### src/rtl/zero_detect_pipe_if.sv
// zero_detect_pipe_if
// Purpose: bundles the request and result signals of zero_detect_pipe.
// Signals:
//   i_valid      request present on i_mode/i_a/i_b this cycle
//   i_stall      hold pipeline and status registers
//   i_flush      drop all in-flight requests
//   i_mode       00 zero, 01 ones, 10 sign, 11 equal
//   i_a, i_b     operands (i_b used by equal mode only)
//   i_sticky_clr clear o_sticky and o_hit_cnt
//   o_valid      o_flag holds a valid result
//   o_flag       result of the selected test
//   o_sticky     a valid result with flag=1 has been seen
//   o_hit_cnt    saturating count of valid results with flag=1
// Modports: master drives requests, slave is the detector.
interface zero_detect_pipe_if #(
  parameter int WIDTH = 32,
  parameter int CNT_W = 8
);
  logic             i_valid;
  logic             i_stall;
  logic             i_flush;
  logic [1:0]       i_mode;
  logic [WIDTH-1:0] i_a;
  logic [WIDTH-1:0] i_b;
  logic             i_sticky_clr;
  logic             o_valid;
  logic             o_flag;
  logic             o_sticky;
  logic [CNT_W-1:0] o_hit_cnt;

  modport master (
    output i_valid, i_stall, i_flush, i_mode, i_a, i_b, i_sticky_clr,
    input  o_valid, o_flag, o_sticky, o_hit_cnt
  );

  modport slave (
    input  i_valid, i_stall, i_flush, i_mode, i_a, i_b, i_sticky_clr,
    output o_valid, o_flag, o_sticky, o_hit_cnt
  );
endinterface

### src/rtl/zero_detect_pipe.sv
// zero_detect_pipe
// Purpose: two-stage pipelined operand test (zero / all-ones / sign / equal)
// with a sticky hit flag and a saturating hit counter.
// Ports:
//   i_clk  rising-edge clock
//   i_rst  asynchronous active-high reset
//   io     zero_detect_pipe_if.slave (requests in, results and status out)
// Parameters:
//   WIDTH  operand width (4..128)
//   GROUP  operand bits per first-level OR node (2..8)
//   CNT_W  hit counter width (2..16)
module zero_detect_pipe #(
  parameter int WIDTH = 32,
  parameter int GROUP = 4,
  parameter int CNT_W = 8
) (
  input logic             i_clk,
  input logic             i_rst,
  zero_detect_pipe_if.slave io
);

  localparam int NG = (WIDTH + GROUP - 1) / GROUP;
  localparam int PW = NG * GROUP;
  localparam logic [CNT_W-1:0] CNT_MAX = '1;

  logic [PW-1:0]    w_tvec;
  logic [NG-1:0]    w_grp;
  logic             w_flag_next;
  logic             w_adv;
  logic             w_hit;
  logic [CNT_W-1:0] w_cnt_base;
  logic [CNT_W-1:0] w_cnt_next;

  logic             r_s1_valid;
  logic [1:0]       r_s1_mode;
  logic             r_s1_msb;
  logic [NG-1:0]    r_s1_grp;
  logic             r_s2_valid;
  logic             r_flag;
  logic             r_sticky;
  logic [CNT_W-1:0] r_cnt;

  // Test vector: every mode except sign reduces to "vector is all zero".
  // Pad bits above WIDTH stay 0 so they can never mask or fake a hit.
  always_comb begin
    w_tvec = '0;
    case (io.i_mode)
      2'b00:   w_tvec[WIDTH-1:0] = io.i_a;
      2'b01:   w_tvec[WIDTH-1:0] = ~io.i_a;
      2'b11:   w_tvec[WIDTH-1:0] = io.i_a ^ io.i_b;
      default: w_tvec = '0;
    endcase
  end

  for (genvar k = 0; k < NG; k++) begin : g_grp
    assign w_grp[k] = |w_tvec[k*GROUP +: GROUP];
  end

  // Stage-1 data carries no reset; only the valid bit qualifies it.
  always_ff @(posedge i_clk) begin
    if (!io.i_stall) begin
      r_s1_grp  <= w_grp;
      r_s1_mode <= io.i_mode;
      r_s1_msb  <= io.i_a[WIDTH-1];
    end
  end

  // Final reduction works only from stage-1 registers.
  assign w_flag_next = (r_s1_mode == 2'b10) ? r_s1_msb : ~(|r_s1_grp);
  assign w_adv       = !io.i_flush && !io.i_stall;
  assign w_hit       = w_adv && r_s1_valid && w_flag_next;

  always_ff @(posedge i_clk or posedge i_rst) begin
    if (i_rst) begin
      r_s1_valid <= 1'b0;
      r_s2_valid <= 1'b0;
      r_flag     <= 1'b0;
    end else if (io.i_flush) begin
      r_s1_valid <= 1'b0;
      r_s2_valid <= 1'b0;
    end else if (!io.i_stall) begin
      r_s1_valid <= io.i_valid;
      r_s2_valid <= r_s1_valid;
      // flag only changes when a real result arrives; bubbles keep the old one
      if (r_s1_valid) begin
        r_flag <= w_flag_next;
      end
    end
  end

  // A clear and a hit on the same edge: the clear lands first, then the hit.
  always_comb begin
    w_cnt_base = io.i_sticky_clr ? '0 : r_cnt;
    w_cnt_next = w_cnt_base;
    if (w_hit && (w_cnt_base != CNT_MAX)) begin
      w_cnt_next = w_cnt_base + CNT_W'(1);
    end
  end

  always_ff @(posedge i_clk or posedge i_rst) begin
    if (i_rst) begin
      r_sticky <= 1'b0;
      r_cnt    <= '0;
    end else if (!io.i_stall) begin
      r_sticky <= (r_sticky && !io.i_sticky_clr) || w_hit;
      r_cnt    <= w_cnt_next;
    end
  end

  assign io.o_valid   = r_s2_valid;
  assign io.o_flag    = r_flag;
  assign io.o_sticky  = r_sticky;
  assign io.o_hit_cnt = r_cnt;

endmodule

### src/flat_wrapper.sv
// flat-port wrapper written by rule: the top's interface ports become plain ports
module zero_detect_pipe_flat 
#(
  parameter int WIDTH = 32,
  parameter int GROUP = 4,
  parameter int CNT_W = 8
)
  (i_clk, i_rst, io_i_valid, io_i_stall, io_i_flush, io_i_mode, io_i_a, io_i_b, io_i_sticky_clr, io_o_valid, io_o_flag, io_o_sticky, io_o_hit_cnt);
  zero_detect_pipe_if #(.WIDTH(WIDTH), .CNT_W(CNT_W)) io_i ();
  input logic i_clk;
  input logic i_rst;
  input wire logic [$bits(io_i.i_valid)-1:0] io_i_valid;
  input wire logic [$bits(io_i.i_stall)-1:0] io_i_stall;
  input wire logic [$bits(io_i.i_flush)-1:0] io_i_flush;
  input wire logic [$bits(io_i.i_mode)-1:0] io_i_mode;
  input wire logic [$bits(io_i.i_a)-1:0] io_i_a;
  input wire logic [$bits(io_i.i_b)-1:0] io_i_b;
  input wire logic [$bits(io_i.i_sticky_clr)-1:0] io_i_sticky_clr;
  output wire logic [$bits(io_i.o_valid)-1:0] io_o_valid;
  output wire logic [$bits(io_i.o_flag)-1:0] io_o_flag;
  output wire logic [$bits(io_i.o_sticky)-1:0] io_o_sticky;
  output wire logic [$bits(io_i.o_hit_cnt)-1:0] io_o_hit_cnt;
  assign io_i.i_valid = io_i_valid;
  assign io_i.i_stall = io_i_stall;
  assign io_i.i_flush = io_i_flush;
  assign io_i.i_mode = io_i_mode;
  assign io_i.i_a = io_i_a;
  assign io_i.i_b = io_i_b;
  assign io_i.i_sticky_clr = io_i_sticky_clr;
  assign io_o_valid = io_i.o_valid;
  assign io_o_flag = io_i.o_flag;
  assign io_o_sticky = io_i.o_sticky;
  assign io_o_hit_cnt = io_i.o_hit_cnt;
  zero_detect_pipe #(.WIDTH(WIDTH), .GROUP(GROUP), .CNT_W(CNT_W)) u_core (.i_clk(i_clk), .i_rst(i_rst), .io(io_i));
endmodule
### config.mk
export PLATFORM = ihp-sg13g2
export DESIGN_NAME = zero_detect_pipe_flat
export DESIGN_NICKNAME = d
export VERILOG_FILES = /design/src/rtl/zero_detect_pipe_if.sv /design/src/rtl/zero_detect_pipe.sv /design/src/flat_wrapper.sv
export SDC_FILE = /design/constraint.sdc
export NUM_CORES = 1
export LEC_CHECK = 0
export BUFFER_PORTS_ARGS = -buffer_cell sg13g2_buf_2
export CORE_MARGIN = 18
export CORE_UTILIZATION = 43
export DETAILED_ROUTE_END_ITERATION = 10
export PLACE_DENSITY = 0.71
export SYNTH_ARGS = -nofsm -noshare
export SYNTH_HDL_FRONTEND = slang
export SYNTH_SLANG_ARGS = --single-unit
### constraint.sdc
create_clock -name i_clk -period 1.3 [get_ports i_clk]
set_clock_uncertainty 0.2 [all_clocks]
set_input_delay 0.195 -clock i_clk [delete_from_list [all_inputs] [get_ports i_clk]]
set_output_delay 0.195 -clock i_clk [all_outputs]
set_load 0.005 [all_outputs]
### Word level (Yosys, flattened, before mapping)

Index checks and enable logic that the tools add are counted.

* register bits: 23
* input bits: 72
* output and inout port bits: 11
* word-level logic and storage cells: 47

* add/subtract/negate cells: 1
* eq/ne operators: 5
* multiplexer cells: 8
* bitwise logic cells: 5
* reduce and logical (&&, ||, !) cells: 20

Operators with widths (number)
* $pmux 32 s3: 1
* $not 32->32: 1
* $reduce_or 4->1: 8
* $xor 32x32->32: 1
* $mux 8: 2
* $add 8x1->8 const B: 1
* $ne 8x8->1 const B: 1
* $reduce_or 8->1: 1
* $logic_and 1x1->1: 5
* $mux 1: 5
* $eq 2x2->1 const B: 2
* $logic_not 1->1: 3
* $not 1->1: 3
* $reduce_and 3->1: 1
* $eq 2x1->1 const B: 1
* $logic_not 2->1: 1
* $ne 2x1->1 const B: 1
* $logic_or 1x1->1: 1

### Logic depth before layout (Yosys ltp)

Gate-level depths: netlist of the first run.

* word-level depth: 6
* gate-level depth with buffers: 7
* depth with buffers taken out: 5

### Worst setup path after synthesis of the first run

OpenSTA, ideal clock, no wires.

* path type: reg2reg
* from: register u_core.r_cnt[2], in the netlist u_core.io.o_hit_cnt[2]
* to: register u_core.r_cnt[7], in the netlist u_core.io.o_hit_cnt[7]
* setup time: 0.117 ns
* data arrival time: 0.878 ns
* data required time: 0.983 ns
* setup slack: 0.106 ns
* cell stages (with the launch flop): 6
* path buffers: 0
* clock period less this slack: 1.194 ns
* path through: dfrbpq_1 > nor2b_2 > nand4_1 > nor2_2 > and4_1 > a21o_1

* word-level cells in the longest chain between the ends: 4

Ends and longest elaborated chain
* start: declaration: line zero_detect_pipe.sv:41 `logic [CNT_W-1:0] r_cnt;`
* start signal: assignment: line zero_detect_pipe.sv:106 `r_cnt <= w_cnt_next;`
* $mux 8 (*): line zero_detect_pipe.sv:93 `w_cnt_base = io.i_sticky_clr ? '0 : r_cnt;`
* branches (longest 2 deep; another with $add 8x1->8)
* $mux 8 (*): line zero_detect_pipe.sv:95 `if (w_hit && (w_cnt_base != CNT_MAX)) begin`

Every way passes the cells marked *.
A chain may end at the register's enable or synchronous reset.

### Worst setup path in the final report of the first run

Same ends and word-level chain as after synthesis.

==> summary.md, run 1 <==
| Metric | Value |
|---|---|
| Boundary Pins | 83 |
| VDD IR max | 2530 µV |
| Initial antenna violation count | 0 |
| Crit-path max FO | 3 |
| FF/Latch Area | 1130 µm² |
| Final nets | 431 |
| Min Clock Period, post-route | 1210 ps |
| Internal Dissipation | 1.28 mW |
| Max-cap violations | 0 |
| Clk root buf | buf_4 |
| WL Metal2 | 4100 µm |
| Max-fanout violation count | 0 |
| Yosys top cell area share | 0.338 |
| # rows | 23 |
| Synth Instances | 248 |
| CP arrival | 1080 ps |
| Synthesized area | 3340 µm² |
| Initial Util | 0.437 |
| RSZ-0062 raised after global routing | no |
| Worst Hold Path EP | u_core.r_s1_msb |
| Worst-skew pair later-pin latency | 190 ps |
| Highest-delay cell along the critical path | and4_1 |
| Post-route ant nets | 0 |
| Gp weighted congestion | 0.542 |
| RR Endpoint | u_core.io.o_hit_cnt[7] |
| Post-synth top area cell | dfrbpq_1 |
| Clk pwr share | 0.185 |
| Port Buf Inserts | 82 |
| Sw Ratio | 0.186 |
| Flops & latches, synth | 23 |
| Util after Layout | 0.564 |
| Hold/Removal Path Class | in2reg |
| Non-filler cells, final | 358 |
| Metal4 WL post-DR | 89 µm |
| Hold Crit Depth | 2 |
| TNS Setup | 0 ps |
| Crit path largest cell delay | 200 ps |
| Post-detail-place hpwl | 6360 µm |
| Area growth from synthesis to layout | 29.0% |
| Clock slew at reported path FFs | 50 ps |
| Vias in the first global route | 2127 |
| Largest net degree at the start of global routing | 9 |
| Worst r2r src | u_core.io.o_hit_cnt[2] |
| Cell breakdown of the critical path | nor2b_2 -> nand4_1 -> nor2_2 -> and4_1 -> a21o_1 |
| Top cells by area, synth | dfrbpq_1 34%, a221oi_1 7.4%, o21ai_1 7.3% |
| DRC viols | 0 |
| Sw Pwr | 291 µW |
| DR WL/cell | 20.7 µm |
| Startpoint types | flop |
| Number of diodes | 0 |
| Flop pwr share | 0.643 |
| First-pass GRT wire length | 12000 µm |
| Vias per Instance | 5.55 |
| Max Fclk | 0.829 GHz |
| Share of layout cells above drive strength 1 | 0.265 |
| Multi-input gate area | 1960 µm² |
| Maximum buffer depth of the clock tree | 2 |
| # setup viols final | 0 |
| Status | finished clean |
| Finished Cell Area | 4310 µm² |
| Slew @ Worst Pin | 326 ps |
| Vias | 1987 |
| Number of gates resized after cts | 0 |
| Distinct cells, synth | 30 |
| Die Wd | 124 µm |
| # fillers | 461 |
| CTS tree | built |
| Die H | 124 µm |
| Avg Synthesized Cell Area | 13.5 µm² |
| Reg2reg path depth | 5 |
| Critical Path RT | 1170 ps |
| Clock sink count | 23 |
| Total congestion overflow | 0 |
| Overall routing resource usage | 0.0664 |
| Final wirelength | 7420 µm |
| CORE AREA | 7640 µm² |
| Number of iterations in the first detailed-routing pass | 4 |
| Slew HR | 0.870 |
| Synth warn | 1 |
| Combinational Power Share | 0.173 |
| Final hold vios | 0 |
| Tap Cells | 0 |
| Lkg Pwr | 224 nW |
| TritonCTS buffer count | 5 |
| Top Layer Used | Metal4 |
| Initial drt markers | 73 |
| WL Metal3 | 3230 µm |
| Setup Crit Path Kind | reg2reg |
| Hold Path Origin | io_i_a[31] |
| Seq/Total Area, Yosys | 0.338 |
| Final Max Slew Viols | 0 |
| Reg2reg setup slack | 90 ps |
| Worst Setup End Kind | flop |
| Dpl cell area | 4190 µm² |
| Fin crit share | 0.928 |
| DIE AREA | 15400 µm² |
| Cell total after placement | 349 |
| PD cells | 364 nW/µm² |
| H-tree depth | 2 |
worst max-delay path by stage:
stage | from | cells past startpoint | to | slack (ps)
3_5_place_dp | io_i_stall | 7 | u_core.io.o_hit_cnt[4] | 60
6_report | u_core.io.o_hit_cnt[2] | 5 | u_core.io.o_hit_cnt[7] | 90
2_1_floorplan | u_core.io.o_hit_cnt[2] | 5 | u_core.io.o_hit_cnt[7] | 110
3_3_place_gp | io_i_stall | 7 | u_core.io.o_hit_cnt[4] | 80
4_1_cts | u_core.r_s1_grp[2] | 6 | u_core.io.o_hit_cnt[4] | 60
5_1_grt | u_core.io.o_hit_cnt[2] | 5 | u_core.io.o_hit_cnt[7] | 3
cell usage in the layout, fill, tap and decap left out, drive strengths merged, types with 5 or more instances in the layout:
cell and count:
a21oi 15, a221oi 17, a22oi 11, and2 5, buf 106, dfrbpq 23, inv 28, mux2 5
nand2 10, nand2b 23, nand4 10, nor2 14, nor2b 19, o21ai 27, or2 10, or4 8
tiehi 11
worst max-delay path, delay by kind of cell, from the launching register on:
kind	cells	cell delay, ps
AND/OR/NAND/NOR	4	590
flip-flops	1	190
AO/OA/AOI/OAI	1	110
synthesized netlist by cell type:
cell type and instances:
buf_1 6, nor4_2 2, nand4_1 10, or2_1 10
nand3_1 2, nor2b_2 1, xor2_1 1, nor2_2 2
or4_1 8, mux2_1 5, nor4_1 2, a21oi_1 14
o21ai_1 27, and2_1 5, nor2_1 12, nor3_1 1
nand3b_1 2, inv_1 27, a21oi_2 1, dfrbpq_1 23
nand2b_1 23, tiehi 1, a22oi_1 11, and4_1 1
a21o_1 3, nor2b_1 18, buf_2 1, buf_8 2
nand2_1 10, a221oi_1 17
layout make-up:
class | count | area share
flip-flops and latches | 23 | 0.262
tie cells | 11 | 0.0185
clock buffers | 5 | 0.0169
inverters | 27 | 0.0341
clock inverters | 1 | 0.00126
repair buffers | 103 | 0.213
multi-input cells | 188 | 0.454
stage by stage:
step	hold WS [ps]	setup slack, ps	total power, mW
floorplan	47.7	106	1.15
global placement	103	84.5	1.28
detailed placement	93.6	57.5	1.28
CTS	18.9	58.4	1.57
global route	34.9	2.85	1.63
finish	23.3	93.8	1.57
cell families after synthesis:
family / Yosys count / share of synthesized area
flops: 23 / 0.338
buf+inv: 36 / 0.0740
compound gates: 73 / 0.237
mux: 5 / 0.0272
xor+xnor: 1 / 0.00435
simple gates: 109 / 0.318
other cells: 1 / 0.00218
registers in the layout, indices dropped and copies added (netlist names):
signal,cells
u_core.io.o_flag,1
u_core.io.o_hit_cnt,8
u_core.io.o_sticky,1
u_core.io.o_valid,1
u_core.r_s1_grp,8
u_core.r_s1_mode,2
u_core.r_s1_msb,1
u_core.r_s1_valid,1
layer usage:
metal / vias up / global-route usage
Metal1: 1118 / -
Metal2: 846 / 0.169
Metal3: 23 / 0.105
Metal4: 0 / 0
Metal5: - / 0
timing repair:
item,4_1_cts,5_1_grt
endpoints found under the hold margin,2,0
setup endpoints to repair,0,5
setup buffers,0,1
hold buffers,2,0
power by group through the flow:
stage | Combinational (mW) | Sequential [mW] | Clock, mW
finish | 0.271 | 1.01 | 0.289
floorplan | 0.141 | 1.01 | 0
global placement | 0.262 | 1.02 | 0
detailed placement | 0.265 | 1.02 | 0
CTS | 0.269 | 1.01 | 0.295
global route | 0.302 | 1.01 | 0.318
No activity file was read; power rests on OpenSTA's default activity.
==> run 2, diff against run 1 <==
--- a/config.mk
+++ b/config.mk
@@ -8,6 +8,7 @@
 export BUFFER_PORTS_ARGS = -buffer_cell sg13g2_buf_2
 export CORE_MARGIN = 18
 export CORE_UTILIZATION = 43
+export CTS_BUF_LIST = sg13g2_buf_8
 export DETAILED_ROUTE_END_ITERATION = 10
 export PLACE_DENSITY = 0.71
 export SYNTH_ARGS = -nofsm -noshare
==> summary.md, run 2 (synthesized netlist as in run 1, its figures left out) <==
| Metric | Value |
|---|---|
| Slew HR | 0.870 |
| Worst setup path end | u_core.io.o_hit_cnt[3] |
| DIE AREA | 15400 µm² |
| Largest net degree at the start of global routing | 9 |
| Pre-CTS setup slack | 57.5 ps |
| Reg2reg setup slack | 100 ps |
| Sw Pwr | 315 µW |
| Util after Layout | 0.568 |
| DRC viols | 0 |
| VDD IR max | 2770 µV |
| Share of layout cells above drive strength 1 | 0.266 |
| WL Metal2 | 4120 µm |
| Port Buf Inserts | 82 |
| Startpoint types | flop |
| Vias per Instance | 5.52 |
| Critical path startpoint | u_core.r_s1_grp[2] |
| DR WL/cell | 20.8 µm |
| Initial drt markers | 78 |
| Most frequent cells in the layout | 84 x buf_2, 28 x inv_1, 27 x o21ai_1 |
| Sw Ratio | 0.182 |
| Final Max Slew Viols | 0 |
| H-tree depth | 2 |
| Clock slew at reported path FFs | 30 ps |
| Combinational Power Share | 0.155 |
| Final hold vios | 0 |
| Tap Cells | 0 |
| Initial antenna violation count | 0 |
| Overall routing resource usage | 0.0665 |
| Hold/Removal Path Class | in2reg |
| Lkg Pwr | 224 nW |
| Number of diodes | 0 |
| Min Clock Period, post-route | 1200 ps |
| Initial Util | 0.437 |
| TNS Setup | 0 ps |
| Final nets | 430 |
| Vias | 1969 |
| Boundary Pins | 83 |
| Setup Crit Path Kind | reg2reg |
| # setup viols final | 0 |
| Die Wd | 124 µm |
| Clock sink count | 23 |
| PD cells | 400 nW/µm² |
| Status | finished clean |
| Max-fanout violation count | 0 |
| Number of iterations in the first detailed-routing pass | 4 |
| Worst r2r src | u_core.r_s1_grp[2] |
| Worst Setup End Kind | flop |
| Clk pwr share | 0.262 |
| WL Metal3 | 3240 µm |
| Internal Dissipation | 1.42 mW |
| RR Endpoint | u_core.io.o_hit_cnt[3] |
| Clk root buf | buf_8 |
| TritonCTS buffer count | 5 |
| Area growth from synthesis to layout | 29.9% |
| Total congestion overflow | 0 |
| Total power | 1.73 mW |
| CORE AREA | 7640 µm² |
| Crit-path max FO | 7 |
| Die H | 124 µm |
| Fin crit share | 0.922 |
| Flop pwr share | 0.583 |
| Final Worst Setup Slack | 102 ps |
| Maximum buffer depth of the clock tree | 2 |
| CTS tree | built |
| Critical Path RT | 1120 ps |
| Final wirelength | 7430 µm |
| CP arrival | 1020 ps |
| Post-detail-place hpwl | 6360 µm |
| Gp weighted congestion | 0.542 |
| Worst-skew pair later-pin latency | 140 ps |
| RSZ-0062 raised after global routing | no |
| Max Fclk | 0.835 GHz |
| Metal4 WL post-DR | 68 µm |
| Reg2reg path depth | 6 |
| # rows | 23 |
| Slew @ Worst Pin | 326 ps |
| Most common library cell in the layout ignoring fill and taps | buf_2 |
| First-pass GRT wire length | 12000 µm |
| Vias in the first global route | 2125 |
| Number of gates resized after cts | 0 |
| Post-route ant nets | 0 |
| Max-cap violations | 0 |
==> run 2: worst min path at each step <==
| stage | to | start | cells after the start |
|---|---|---|---|
| global route | u_core.r_s1_valid | io_i_valid | 3 |
| global placement | u_core.r_s1_valid | u_core.r_s1_valid | 2 |
| detailed placement | u_core.io.o_valid | u_core.io.o_valid | 2 |
| finish | u_core.r_s1_valid | io_i_valid | 3 |
| CTS | u_core.r_s1_valid | io_i_valid | 3 |
| floorplan | u_core.io.o_valid | io_i_flush | 1 |
==> run 2: power groups by stage <==
stage | Combinational, mW | Clock (mW) | Sequential, mW
after detailed placement | 0.265 | 0 | 1.02
after CTS | 0.268 | 0.460 | 1.01
final | 0.269 | 0.455 | 1.01
after floorplan | 0.141 | 0 | 1.01
after global routing | 0.300 | 0.485 | 1.01
after global placement | 0.262 | 0 | 1.02
==> run 2: worst max-delay path: stages, from the launching register on <==
cell	delay, ps
dfrbpq_1	180
nor4_2	140
nand3b_1	130
a21oi_2	110
buf_2	130
a22oi_1	70
mux2_1	120
==> run 2: per-stage QoR <==
step           cell area, µm²  instances  hold slack [ps]
2_1_floorplan            3410        258             47.7
3_3_place_gp             4190        349              103
3_5_place_dp             4190        349             93.6
4_1_cts                  4330        356             32.5
5_1_grt                  4330        357             35.4
6_report                 4330        357             36.0
==> run 2: layout make-up <==
class	count	area, µm²
timing repair buffer	102	902
tie	11	79.8
clock inverter	1	5.44
inverter	27	147
clock buffer	5	118
sequential	23	1130
multi-input combinational	188	1960
fill	459	3300
==> run 2: layer usage <==
layer	part of all wire	global-route usage	up-vias
Metal5	0	0	-
Metal1	-	-	1113
Metal2	0.55	0.169	840
Metal3	0.44	0.105	16
Metal4	0.0091	0	0
==> run 2: timing repair <==
action                     in CTS  in global routing
hold endpoints to repair        2                  0
setup endpoints to repair       0                  5
hold buffers                    1                  0
setup buffers                   0                  1
==> run 3, diff against run 2 <==
--- a/config.mk
+++ b/config.mk
@@ -6,11 +6,10 @@
 export NUM_CORES = 1
 export LEC_CHECK = 0
 export BUFFER_PORTS_ARGS = -buffer_cell sg13g2_buf_2
-export CORE_MARGIN = 18
 export CORE_UTILIZATION = 43
 export CTS_BUF_LIST = sg13g2_buf_8
 export DETAILED_ROUTE_END_ITERATION = 10
-export PLACE_DENSITY = 0.71
+export PLACE_DENSITY = 0.79
 export SYNTH_ARGS = -nofsm -noshare
 export SYNTH_HDL_FRONTEND = slang
 export SYNTH_SLANG_ARGS = --single-unit
==> summary.md, run 3 (synthesized netlist as in run 1, its figures left out) <==
| Metric | Value |
|---|---|
| Number of diodes | 0 |
| Most frequent cells in the layout | 86 x buf_2, 28 x inv_1, 27 x o21ai_1 |
| Final Max Slew Viols | 0 |
| Sw Pwr | 320 µW |
| Worst r2r src | u_core.io.o_hit_cnt[2] |
| WL Metal2 | 4320 µm |
| Crit path largest cell delay | 220 ps |
| # rows | 22 |
| Largest net degree at the start of global routing | 9 |
| Final hold vios | 0 |
| DIE AREA | 15200 µm² |
| Gp weighted congestion | 0.562 |
| Sw Ratio | 0.184 |
| Maximum buffer depth of the clock tree | 2 |
| Hold/Removal Path Class | in2reg |
| Startpoint types | flop |
| H-tree depth | 2 |
| Initial Util | 0.459 |
| Min Clock Period, post-route | 1270 ps |
| Clk root buf | buf_8 |
| Most common library cell in the layout ignoring fill and taps | buf_2 |
| RR Endpoint | u_core.io.o_hit_cnt[7] |
| Cell total after placement | 347 |
| DRC viols | 0 |
| Setup Crit Path Kind | reg2reg |
| Area growth from synthesis to layout | 29.6% |
| Total power | 1.74 mW |
| Fin crit share | 0.975 |
| # fillers | 428 |
| Max-cap violations | 0 |
| TritonCTS buffer count | 5 |
| Non-filler cells, final | 355 |
| Hold Crit Depth | 3 |
| Reg2reg path depth | 5 |
| Flop pwr share | 0.582 |
| First-pass GRT wire length | 12400 µm |
| RSZ-0062 raised after global routing | yes |
| Port Buf Inserts | 82 |
| Vias per Instance | 5.80 |
| Boundary Pins | 83 |
| Max Fclk | 0.789 GHz |
| Dpl cell area | 4170 µm² |
| Clock sink count | 23 |
| Vias in the first global route | 2119 |
| # setup viols final | 0 |
| Initial antenna violation count | 0 |
| Critical Path RT | 1130 ps |
| Overall routing resource usage | 0.0696 |
| Crit path max-delay family | simple AND/OR/NAND/NOR gates |
| DR WL/cell | 22.1 µm |
| Share of layout cells above drive strength 1 | 0.276 |
| Slew HR | 0.878 |
| Final nets | 428 |
| Tap Cells | 0 |
| Worst Setup End Kind | flop |
| Post-route ant nets | 0 |
| Total congestion overflow | 0 |
| Hold Path Origin | io_i_valid |
| CP arrival | 1090 ps |
| Final wirelength | 7840 µm |
| Metal4 WL post-DR | 67 µm |
| CORE AREA | 7260 µm² |
| Finished Cell Area | 4330 µm² |
| Combinational Power Share | 0.154 |
| Highest-delay cell along the critical path | and4_1 |
| CTS tree | built |
| Post-detail-place hpwl | 6560 µm |
| Die H | 123 µm |
| PD cells | 402 nW/µm² |
| Max-fanout violation count | 0 |
| Initial drt markers | 50 |
| Worst Hold Path EP | u_core.r_s1_valid |
| Crit-path max FO | 3 |
| Hold Worst Slack | 50.8 ps |
| Slew @ Worst Pin | 305 ps |
| Util after Layout | 0.595 |
| Lkg Pwr | 203 nW |
| Vias | 2058 |
| Cell breakdown of the critical path | nor2b_2 -> nand4_1 -> nor2_2 -> and4_1 -> a21o_1 |
| Worst-skew pair later-pin latency | 140 ps |
| WL Metal3 | 3450 µm |
| Clk pwr share | 0.264 |
| Reg2reg setup slack | 30 ps |
| Clock slew at reported path FFs | 30 ps |
| Number of iterations in the first detailed-routing pass | 4 |
| Die Wd | 123 µm |
| Buffers plus inverters on the worst setup path | 0 |
| Internal Dissipation | 1.42 mW |
| Status | finished clean |
| VDD IR max | 11700 µV |
==> run 3: cell count changes in the layout (fill, tap and decap cells not counted) <==
cell / change
dfrbpq_2: +1
dfrbpq_1: -1
buf_1: -4
buf_2: +2
==> run 3: worst max-delay path by stage <==
stage                                start                      to  slack [ps]  cells past startpoint
floorplan           u_core.io.o_hit_cnt[2]  u_core.io.o_hit_cnt[7]         110                      5
global placement                io_i_stall      u_core.r_s1_grp[7]          40                      6
detailed placement      u_core.r_s1_grp[4]  u_core.io.o_hit_cnt[1]          40                      6
CTS                     u_core.r_s1_grp[4]  u_core.io.o_hit_cnt[1]          20                      6
global route        u_core.io.o_hit_cnt[2]  u_core.io.o_hit_cnt[7]         -20                      5
finish              u_core.io.o_hit_cnt[2]  u_core.io.o_hit_cnt[7]          30                      5
==> run 3: through the flow <==
| stage | setup TNS [ps] | worst slack (ps) |
|---|---|---|
| global placement | 0 | 44.2 |
| detailed placement | 0 | 35.1 |
| floorplan | 0 | 106 |
| CTS | 0 | 22.5 |
| global route | -18.6 | -18.6 |
| finish | 0 | 33.0 |
==> run 3: cell type report <==
class	instances	area [µm²]	share of cell area
clock buffers	5	118	0.0273
repair buffers	100	891	0.206
multi-input cells	188	1960	0.452
inverters	27	147	0.0340
flip-flops and latches	23	1130	0.261
tie cells	11	79.8	0.0185
clock inverters	1	5.44	0.00126
==> run 3: worst register-to-register path, stage by stage, from the launching register on <==
cell and delay, ps:
dfrbpq_1 180, nor2b_2 120, nand4_1 190, nor2_2 120
and4_1 220, a21o_1 120
==> run 3: per-layer routing <==
layer	vias to the layer above	track usage	share of wire
Metal5	-	0	0
Metal1	1112	-	-
Metal3	25	0.111	0.44
Metal4	0	0	0.0085
Metal2	921	0.175	0.55
==> run 3: power groups by stage <==
stage	sequential (mW)	combinational [mW]	clock [mW]
floorplan	1.01	0.141	0
global placement	1.02	0.260	0
detailed placement	1.02	0.262	0
CTS	1.01	0.265	0.465
global route	1.02	0.298	0.497
finish	1.01	0.268	0.460
==> run 3: repair_timing <==
item | 4_1_cts | 5_1_grt
setup buffers | 0 | 1
hold buffers | 1 | 0
endpoints found under the setup margin | 0 | 6
gates resized for setup | 0 | 3
hold endpoints to repair | 2 | 0
